[src/rtl/fifo_pkg.sv]
// Shared FIFO constants and width helpers, imported by the FIFO RTL, its
// interface and the protocol checkers.
package fifo_pkg;

  localparam int DEF_DEPTH  = 8;
  localparam int DEF_DWIDTH = 16;

  // Pointer width: DEPTH is a power of two, so pointers wrap naturally.
  function automatic int ptr_w(input int depth);
    return $clog2(depth);
  endfunction

  // Occupancy needs one extra bit to represent a completely full FIFO.
  function automatic int cnt_w(input int depth);
    return $clog2(depth) + 1;
  endfunction

endpackage : fifo_pkg

[src/rtl/fifo_mem.sv]
// DEPTH x DWIDTH register array: one synchronous write port and one registered
// read port. Only the read register is reset.
module fifo_mem
  import fifo_pkg::*;
#(
  parameter int DEPTH  = DEF_DEPTH,
  parameter int DWIDTH = DEF_DWIDTH
) (
  input  logic                    clk,
  input  logic                    rstn,
  input  logic                    we,
  input  logic [ptr_w(DEPTH)-1:0] waddr,
  input  logic [DWIDTH-1:0]       wdata,
  input  logic                    re,
  input  logic [ptr_w(DEPTH)-1:0] raddr,
  output logic [DWIDTH-1:0]       rdata
);

  logic [DWIDTH-1:0] mem [DEPTH];

  // NOTE: storage is deliberately not reset; readers only see entries that
  // were written first, and a reset network on the array would be wasted.
  always_ff @(posedge clk) begin
    if (we) mem[waddr] <= wdata;
  end

  always_ff @(posedge clk or negedge rstn) begin
    if (!rstn) begin
      rdata <= '0;
    end else if (re) begin
      rdata <= mem[raddr];
    end
  end

endmodule : fifo_mem

[src/rtl/sync_fifo.sv]
// Single-clock FIFO with registered full/empty, drop-and-flag on illegal
// requests. Define SYNC_FIFO_ALMOST_FLAGS_EN to add almost_full/almost_empty.
module sync_fifo
  import fifo_pkg::*;
#(
  parameter int DEPTH  = DEF_DEPTH,
  parameter int DWIDTH = DEF_DWIDTH
`ifdef SYNC_FIFO_ALMOST_FLAGS_EN
  ,
  parameter int AF_LEVEL = DEPTH - 2,
  parameter int AE_LEVEL = 2
`endif
) (
  input  logic                    clk,
  input  logic                    rstn,
  input  logic                    wr_en,
  input  logic [DWIDTH-1:0]       din,
  input  logic                    rd_en,
  output logic [DWIDTH-1:0]       dout,
  output logic                    full,
  output logic                    empty,
  output logic [cnt_w(DEPTH)-1:0] count,
  output logic                    overflow,
  output logic                    underflow
`ifdef SYNC_FIFO_ALMOST_FLAGS_EN
  ,
  output logic                    almost_full,
  output logic                    almost_empty
`endif
);

  localparam int PW = ptr_w(DEPTH);
  localparam int CW = cnt_w(DEPTH);

  logic [PW-1:0] wr_ptr;
  logic [PW-1:0] rd_ptr;
  logic [CW-1:0] count_nxt;
  logic          wr_acc;
  logic          rd_acc;

  // Acceptance uses the registered flags, so no input reaches a flag
  // combinationally.
  assign wr_acc = wr_en & ~full;
  assign rd_acc = rd_en & ~empty;

  // NOTE: count_nxt gets a default before any conditional update so no path
  // leaves it unassigned and no latch is inferred.
  always_comb begin
    count_nxt = count;
    if (wr_acc && !rd_acc) begin
      count_nxt = count + CW'(1);
    end else if (rd_acc && !wr_acc) begin
      count_nxt = count - CW'(1);
    end
  end

  // NOTE: sequential state uses non-blocking assignments so every flop
  // samples pre-edge values regardless of statement order.
  always_ff @(posedge clk or negedge rstn) begin
    if (!rstn) begin
      wr_ptr    <= '0;
      rd_ptr    <= '0;
      count     <= '0;
      full      <= 1'b0;
      empty     <= 1'b1;
      overflow  <= 1'b0;
      underflow <= 1'b0;
    end else begin
      if (wr_acc) wr_ptr <= wr_ptr + PW'(1);
      if (rd_acc) rd_ptr <= rd_ptr + PW'(1);
      count     <= count_nxt;
      full      <= (count_nxt == CW'(DEPTH));
      empty     <= (count_nxt == '0);
      overflow  <= wr_en & full;
      underflow <= rd_en & empty;
    end
  end

`ifdef SYNC_FIFO_ALMOST_FLAGS_EN
  always_ff @(posedge clk or negedge rstn) begin
    if (!rstn) begin
      almost_full  <= 1'b0;
      almost_empty <= 1'b1;
    end else begin
      almost_full  <= (count_nxt >= CW'(AF_LEVEL));
      almost_empty <= (count_nxt <= CW'(AE_LEVEL));
    end
  end
`endif

  fifo_mem #(
    .DEPTH  (DEPTH),
    .DWIDTH (DWIDTH)
  ) u_mem (
    .clk   (clk),
    .rstn  (rstn),
    .we    (wr_acc),
    .waddr (wr_ptr),
    .wdata (din),
    .re    (rd_acc),
    .raddr (rd_ptr),
    .rdata (dout)
  );

endmodule : sync_fifo

[config.mk]
export PLATFORM = asap7
export DESIGN_NAME = sync_fifo
export DESIGN_NICKNAME = d
export VERILOG_FILES = /design/src/rtl/fifo_pkg.sv /design/src/rtl/fifo_mem.sv /design/src/rtl/sync_fifo.sv
export SDC_FILE = /design/constraint.sdc
export NUM_CORES = 1
export LEC_CHECK = 0
export ABC_AREA = 0
export BUFFER_PORTS_ARGS = -buffer_cell BUFx4_ASAP7_75t_R
export CAP_MARGIN = 30
export CORE_ASPECT_RATIO = 1.75
export CORE_MARGIN = 0.5
export CORE_UTILIZATION = 40
export CORNER = TC
export CTS_BUF_LIST = BUFx16f_ASAP7_75t_R
export CTS_CLUSTER_DIAMETER = 30
export DETAILED_ROUTE_END_ITERATION = 8
export PLACE_DENSITY_LB_ADDON = 0.08
export SKIP_LAST_GASP = 1
export SYNTH_ARGS = -nofsm -noshare
export SYNTH_HDL_FRONTEND = slang
export SYNTH_SLANG_ARGS = --single-unit
[constraint.sdc]
# times in ps, capacitances in fF
create_clock -name clk -period 330 [get_ports clk]
set_clock_uncertainty 20 [all_clocks]
set_input_delay 66 -clock clk [delete_from_list [all_inputs] [get_ports clk]]
set_output_delay 66 -clock clk [all_outputs]
set_load 3 [all_outputs]
* Word level (Yosys, flattened, before mapping)
Memories as Yosys holds them, arrays and structs flattened. A register that Yosys moved wholly into a read port is not among the register bits. Cells that the tools add are included. W data, S select, Z words.
Operators by class: $add $sub $neg 4, multipliers 0, div/mod/pow operators 0, order comparisons 0, equality and inequality tests 1, shifts and indexed selects 0, mux-type cells 4, bitwise operators 6, reductions and logical operators 6
Operators with widths (count):
- $mux W4 | 2
- $add A3 B1 Y3 const B | 2
- $add A4 B1 Y4 const B | 1
- $and A1 B1 Y1 | 4
- $eq A4 B4 Y1 const B | 1
- $logic_not A4 Y1 | 1
- $sub A4 B1 Y4 const B | 1
- $logic_not A1 Y1 | 3
- $logic_and A1 B1 Y1 | 2
- $mux W1 | 2
- $not A1 Y1 | 2
Storage, ports and cells: bits in registers 14, latch bits 0, bits in writable memories 128, ROM bits 0, bits of input ports 20, word-level logic and storage cells 29, memories 1
Memories:
- u_mem.mem | depth 8, bits a word 16, rd ports 1, clocked after Yosys merged registers in 1, write ports 1, line fifo_mem.sv:19 | logic [DWIDTH-1:0] mem [DEPTH];

* Depth between registers and ports, before layout
Gate-level depths: netlist (run 1).
depth after elaboration 7, depth in mapped cells 7, mapped depth without buffers 4

* Modules after synthesis
Synthesis (run 1) repeated with hierarchy kept, for this count alone.
Unflattened totals: cell total of the unflattened synthesis 735, area total of the unflattened synthesis 104.349 µm²
Modules (own cells, without submodules):
- fifo_mem | instances 1, cells each 671, area an instance 94.289 µm², sequential area each 43.390 µm²
- sync_fifo | instances 1, cells each 64, area an instance 10.060 µm², sequential area each 5.307 µm²

* Worst setup path after synthesis (run 1)
OpenSTA, ideal clock, no wires.
path kind input-to-reg, start point input wr_en, end point memory u_mem.mem[1][9] (netlist name), library setup time 17.5 ps, data arrival time 233.0 ps, required time 292.5 ps, slack 59.5 ps, stages 7, buffers on the path 3, cell sequence BUFx6f NAND2x2 BUFx6f OR4x2 BUFx6f NAND2x1 OA21x2
Between the ends: cells in the longest elaborated chain, start to end 3
Ends and longest elaborated chain:
- from (decl) | line sync_fifo.sv:16 | input logic wr_en,
- $and A1 B1 Y1 | line sync_fifo.sv:43 | assign wr_acc = wr_en & ~full;
- $mux W1 | line fifo_mem.sv:24 | if (we) mem[waddr] <= wdata;
- $mux W1 (implied by the code) | line fifo_mem.sv:24
- to (decl) | line fifo_mem.sv:19
No other way between the ends.

* Worst setup path in the final report (run 1)
start point register count[0], end point output count[0]
RTL lines:
- from (decl) | line sync_fifo.sv:22 | output logic [cnt_w(DEPTH)-1:0] count,
- from (signal assigned) | line sync_fifo.sv:71 | count <= count_nxt;
No word-level cell between the ends.

==> key figures, run 1 <==
Finish
  – Final cell count without fillers: 968
  – Multi-input logic area: 50.0 um2
  – Final Net Count: 818
  – Proportion of layout cells with a drive suffix above 1: 32.7%
  – Filler cells: 1308
  – Area added between synthesis and finish: 14.4%
  – Reg area: 48.7 um2
  – Diode count: 0

Power and ir drop
  – Static Leakage: 0.0949 uW
  – Design Power: 3240 uW
  – Power density over the cells: 27000 nW/um2
  – Maximum vdd ir drop: 6500 uV

Synth
  – Synth top area cells: DFFHQNx1, NAND2x1, DFFASRHQNx1, OA21x2, AO33x2
  – Yosys top cell area share: 35.6%
  – Sequential area share after synthesis: 46.5%
  – Yosys reg bits: 158
  – Syn Inst Count: 735
  – Netlist Area Pre-Place: 105 um2
  – Yosys synthesis warning count: 1
  – Netlist cell types: 25
  – Cell type with the largest total area after synthesis: DFFHQNx1
  – Syn_area_per_cell: 0.143 um2

Drt
  – M4 WL post-DR: 114 um
  – WL/cell: 2.22 um
  – Vias: 6556
  – DR DRC count: 0
  – DRT antenna net count: 0
  – Initial DRC count: 110
  – Vias per inst: 6.77
  – Routed wire length: 2.15 mm
  – Wl on M2: 840 um
  – M3 WL: 1.15 mm
  – DRT Pass-1 Iters: 4

STA
  – Final Hold Vio Count: 0
  – Max Slew Vio Count: 0
  – RSZ-0062 raised after global routing: no
  – Worst slew margin: 53.8%
  – Final setup viols: 0
  – Worst Tran Pin Value: 148 ps
  – Max Clock Freq: 3300 MHz
  – Final TNS setup: 0 ps
  – Crit path time final: 303 ps
  – Fin Hold WS: 7.90 ps
  – Setup ws final: 26.9 ps
  – Fin crit share: 91.9%

Clock tree
  – Root Driver: BUFx16f
  – Resize count post-CTS: 0
  – Clk buf depth: 2
  – Num CTS Buffers: 17
  – # H-tree levels: 4
  – CTS tree: done
  – Clock Pin Slew Worst Setup and Hold Paths: 14 ps
  – Sink Count: 158
  – Worst skew pair latency: 69 ps
  – Post-CTS Setup Inserts: 0

Global routing
  – Vias in the first global route: 6285
  – GRT Overall Usage: 9.19%
  – Gr ovfl total: 0
  – Largest net degree at the start of global routing: 67
  – First-pass GRT wire length: 3.36 mm

Floorplanning
  – Die Y: 22.4 um
  – Die ar.: 296 um2
  – Initial Util: 40.4%
  – Total I/O pin count: 44
  – Die width: 13.2 um
  – FP Rows: 79
  – Core ar.: 259 um2

Critical path
  – Startpoint Class: flip-flop
  – Reg-to-Reg End: u_mem.mem[4][7]
  – Worst r2r path cells: 5
  – Worst reg-to-reg setup slack: 30 ps
  – Critical Path AT: 217 ps
  – CP Capture Type: output pin
  – Reg2Reg Launch Point: wr_ptr[0]
  – Critical Path RT: 244 ps
  – CP max FO: 6
  – Critical Setup Path Class: flip-flop to output pin

Placed design
  – Placed cells: 936
  – Buffers on Ports: 43
  – Pre-CTS setup slack: 29.3 ps
  – Hpwl dp: 1.37 mm
  – GPL Wtd Cong: 0.578

Flow run
  – Max-cap violation count: 0

Worst hold path
  – Hold depth: 2
  – Hold WC Path Type: input port to flip-flop
  – WHS Endpoint: underflow
  – Critical hold path startpoint: rd_en

Status
  – Status: completed
## layer usage
layer / vias to the layer above / GRT usage (%) / part of all wire, %
M6: 0 / 0 / 0
M4: 33 / 2.13 / 5.3
M7: - / 0 / 0
M5: 0 / 2.89 / 2.0
M2: 3704 / 19.6 / 39
M3: 259 / 20.0 / 54
M1: 2560 / - / -
## through the flow
step	instance area [um2]	utilization (%)
2_1_floorplan	106	-
3_3_place_gp	113	43.6
3_5_place_dp	113	43.6
4_1_cts	120	46.2
5_1_grt	120	46.2
6_report	120	46.2
## critical path, cell delays in order (launching register included)
cell and delay (ps):
DFFASRHQNx1 78, INVx1 33, BUFx4 36
## timing repair
item,4_1_cts,5_1_grt
hold endpoints to repair,5,0
hold buffers,1,0
setup endpoints to repair,0,0
## flip-flops by register name (all words and copies together), names as in the netlist
| signal | cells |
|---|---|
| count | 4 |
| empty | 1 |
| full | 1 |
| overflow | 1 |
| rd_ptr | 3 |
| u_mem.mem | 128 |
| u_mem.rdata | 16 |
| underflow | 1 |
| wr_ptr | 3 |
## power by group
part | switching [uW] | internal, uW | leakage [uW]
combinational | 613 | 699 | 0.0503
sequential | 241 | 1060 | 0.0345
clock | 247 | 384 | 0.0101
## area by class of cell
cell class | instances | area share, %
tap | 158 | 3.84
clock inverter | 13 | 0.742
multi-input combinational | 495 | 41.7
timing repair buffer | 67 | 6.08
sequential | 158 | 40.6
clock buffer | 18 | 4.82
inverter | 29 | 1.08
tie | 30 | 1.09
## placed cells by master, fill, tap and decap left out, types with 18 or more instances in the layout
cell type	count
NAND2x1	241
DFFHQNx1	128
OA21x2	96
BUFx4	43
AO21x1	36
NOR2x1	35
AO33x2	32
DFFASRHQNx1	30
TIEHIx1	30
INVx1	28
BUFx16f	18
## synthesized netlist by cell type
cell	count
AND2x2	7
AND3x1	4
AND4x1	3
AND5x1	2
AND5x2	1
AO21x1	36
AO22x1	2
AO33x2	32
BUFx2	30
BUFx3	11
BUFx6f	11
DFFASRHQNx1	30
DFFHQNx1	128
INVx1	29
NAND2x1	241
NAND2x2	1
NOR2x1	35
OA21x2	96
OA31x2	16
OAI21x1	2
OR3x1	2
OR4x1	2
OR4x2	4
TIEHIx1	1
XNOR2x2	9
## cells by family after synthesis
group | Yosys count | synth area share (%)
buffers and inverters | 81 | 5.75
AOI/OAI and AO/OA | 184 | 20.6
and+or+nand+nor | 302 | 25.7
DFF | 158 | 46.5
other | 1 | 0.0418
xor gates and xnor gates | 9 | 1.38
## worst max-delay path by stage
stage                                  end  cells after the start  slack, ps     start
after floorplan            u_mem.mem[1][9]                      7         59     wr_en
after global placement    u_mem.mem[6][13]                      7         31     wr_en
after detailed placement   u_mem.mem[6][0]                      7         29     wr_en
after CTS                             full                      3         36      full
after global routing              count[0]                      2         21  count[0]
final                             count[0]                      2         27  count[0]
(Power assumes the default switching activity.)
==> run 2: changes to the inputs <==
--- a/config.mk
+++ b/config.mk
@@ -15,5 +15,3 @@
 export CTS_BUF_LIST = BUFx16f_ASAP7_75t_R
-export CTS_CLUSTER_DIAMETER = 30
 export DETAILED_ROUTE_END_ITERATION = 8
-export PLACE_DENSITY_LB_ADDON = 0.08
 export SKIP_LAST_GASP = 1
==> constraint.sdc (replaced) <==
# times in ps, capacitances in fF
create_clock -name clk -period 330 [get_ports clk]
set_clock_uncertainty 20 [all_clocks]
set_input_delay 16.5 -clock clk [delete_from_list [all_inputs] [get_ports clk]]
set_output_delay 16.5 -clock clk [all_outputs]
set_load 3 [all_outputs]
==> run 2 against run 1 <==
Critical path depth up 2. Maximum frequency up 4.1%. Sequential share of layout area down 0.61 points. Critical path type is now flip-flop to flip-flop. Critical endpoint is now u_mem.rdata[9]. Largest cell class unchanged.
==> key figures, run 2 (synthesized netlist as in run 1, its figures left out) <==
Clock tree
  – Num CTS Buffers: 17
  – Root Driver: BUFx16f
  – Post-CTS Setup Inserts: 0
  – Worst skew pair latency: 62 ps
  – CTS tree: done
  – # H-tree levels: 4
  – Clk buf depth: 2
  – Sink Count: 158
  – Clock Pin Slew Worst Setup and Hold Paths: 12 ps

Drt
  – Vias: 6718
  – DR DRC count: 0
  – Routed wire length: 2.07 mm
  – WL/cell: 2.06 um
  – DRT antenna net count: 0
  – DRT Pass-1 Iters: 3
  – Vias per inst: 6.70
  – Initial DRC count: 133

Finish
  – Proportion of layout cells with a drive suffix above 1: 34.9%
  – Max reg flops: 128
  – Diode count: 0
  – Multi-input logic area: 50.0 um2
  – Area added between synthesis and finish: 16.2%
  – Most flops, register: u_mem.mem
  – Top Registers: u_mem.mem: 128 flops, u_mem.rdata: 16 flops, count: 4 flops
  – Filler cells: 1272
  – Final Net Count: 852
  – Commonest non-fill, non-tap cell in the layout: NAND2x1
  – Final core utilization: 47.0%
  – Final cell count without fillers: 1003
  – Most frequent cells in the layout: NAND2x1, DFFHQNx1, OA21x2
  – Reg area: 48.7 um2

Critical path
  – CP max FO: 66
  – Slowest-stage cell, CP: DFFASRHQNx1
  – Crit-path cells: BUFx6f > NAND2x1 > AO33x2 > OA31x2
  – Reg-to-Reg End: u_mem.rdata[9]
  – Critical Setup Path Class: flip-flop to flip-flop
  – Reg2Reg Launch Point: rd_ptr[0]
  – Critical Path RT: 349 ps
  – CP Capture Type: flip-flop
  – Worst reg-to-reg setup slack: 39 ps
  – Worst r2r path cells: 4
  – Crit path max-delay family: flip-flops
  – Startpoint Class: flip-flop
  – Critical Path AT: 310 ps
  – WP buf/inv: 1
  – WP depth: 4
  – Crit-path max cell delay: 70 ps

STA
  – Max Slew Vio Count: 0
  – Final setup viols: 0
  – Worst slew margin: 51.8%
  – RSZ-0062 raised after global routing: no
  – Fin crit share: 88.2%
  – Worst Tran Pin Value: 154 ps
  – Max Clock Freq: 3440 MHz
  – Crit path time final: 291 ps
  – Final Hold Vio Count: 0
  – Final TNS setup: 0 ps

Global routing
  – First-pass GRT wire length: 3.26 mm
  – Vias in the first global route: 6254
  – Gr ovfl total: 0
  – Largest net degree at the start of global routing: 67
  – GRT Overall Usage: 8.80%

Status
  – Status: completed

Floorplanning
  – Core ar.: 259 um2
  – Die ar.: 296 um2
  – Die Y: 22.4 um
  – FP Rows: 79
  – Initial Util: 40.4%
  – Die width: 13.2 um
  – Total I/O pin count: 44

Placed design
  – Placed cells: 932
  – Hpwl dp: 1.30 mm
  – Buffers on Ports: 43
  – GPL Wtd Cong: 0.559

Worst hold path
  – Hold depth: 4
  – WHS Endpoint: underflow
  – Critical hold path startpoint: rd_en
  – Hold WC Path Type: input port to flip-flop

Power and ir drop
  – Power density over the cells: 26300 nW/um2
  – Maximum vdd ir drop: 6880 uV
  – Static Leakage: 0.0959 uW

Flow run
  – Max-cap violation count: 0
run 2: cell types whose count changed in the layout (fill, tap and decap cells not counted), sizes merged:
| cell | change |
|---|---|
| BUF | +33 |
| INV | +2 |
run 2: cell type report:
| cell class | instances | area share, % |
|---|---|---|
| clock inverter | 15 | 0.707 |
| sequential | 158 | 40.0 |
| tie | 30 | 1.08 |
| timing repair buffer | 101 | 7.79 |
| inverter | 29 | 1.07 |
| clock buffer | 17 | 4.48 |
| tap | 158 | 3.79 |
| multi-input combinational | 495 | 41.1 |
run 2: metal layers:
metal  track usage, %  routed length [um]
M7                  0                   0
M6                  0                   2
M5               2.45                  36
M4               2.21                 107
M3               19.0                1100
M2               19.1                 821
run 2: worst reg2reg max path: cells and delay by family, from the launching register on:
kind            cells  stage delay [ps]
flops               1               70
buf+inv             1               59
compound gates      2               65
simple gates        1               57
run 2: metrics by stage:
stage	power, uW	hold slack [ps]	worst slack [ps]	instance area (um2)
floorplan	2410	-30.2	64.7	106
global placement	2590	15.7	51.4	113
detailed placement	2600	15.6	46.0	113
CTS	3210	1.56	40.6	122
global route	3300	0.809	35.0	122
finish	3200	4.92	38.9	122
run 2: repair_timing:
action	4_1_cts	5_1_grt
gates resized for setup	0	0
hold endpoints to repair	163	0
hold buffers	39	0
run 2: worst max path at each step:
stage | startpoint | endpoint | slack, ps
after CTS | rd_ptr[1] | u_mem.rdata[13] | 41
final | rd_ptr[0] | u_mem.rdata[9] | 39
after detailed placement | rd_ptr[1] | u_mem.rdata[13] | 46
after global placement | rd_ptr[1] | u_mem.rdata[13] | 51
after global routing | rd_ptr[1] | u_mem.rdata[13] | 35
after floorplan | full | u_mem.mem[1][9] | 65
run 2: power by group:
group | switching [uW] | internal, uW | leakage [uW]
registers | 238 | 1060 | 0.0345
clock network | 237 | 362 | 0.00944
logic | 610 | 694 | 0.0520
total | 1090 | 2110 | 0.0959
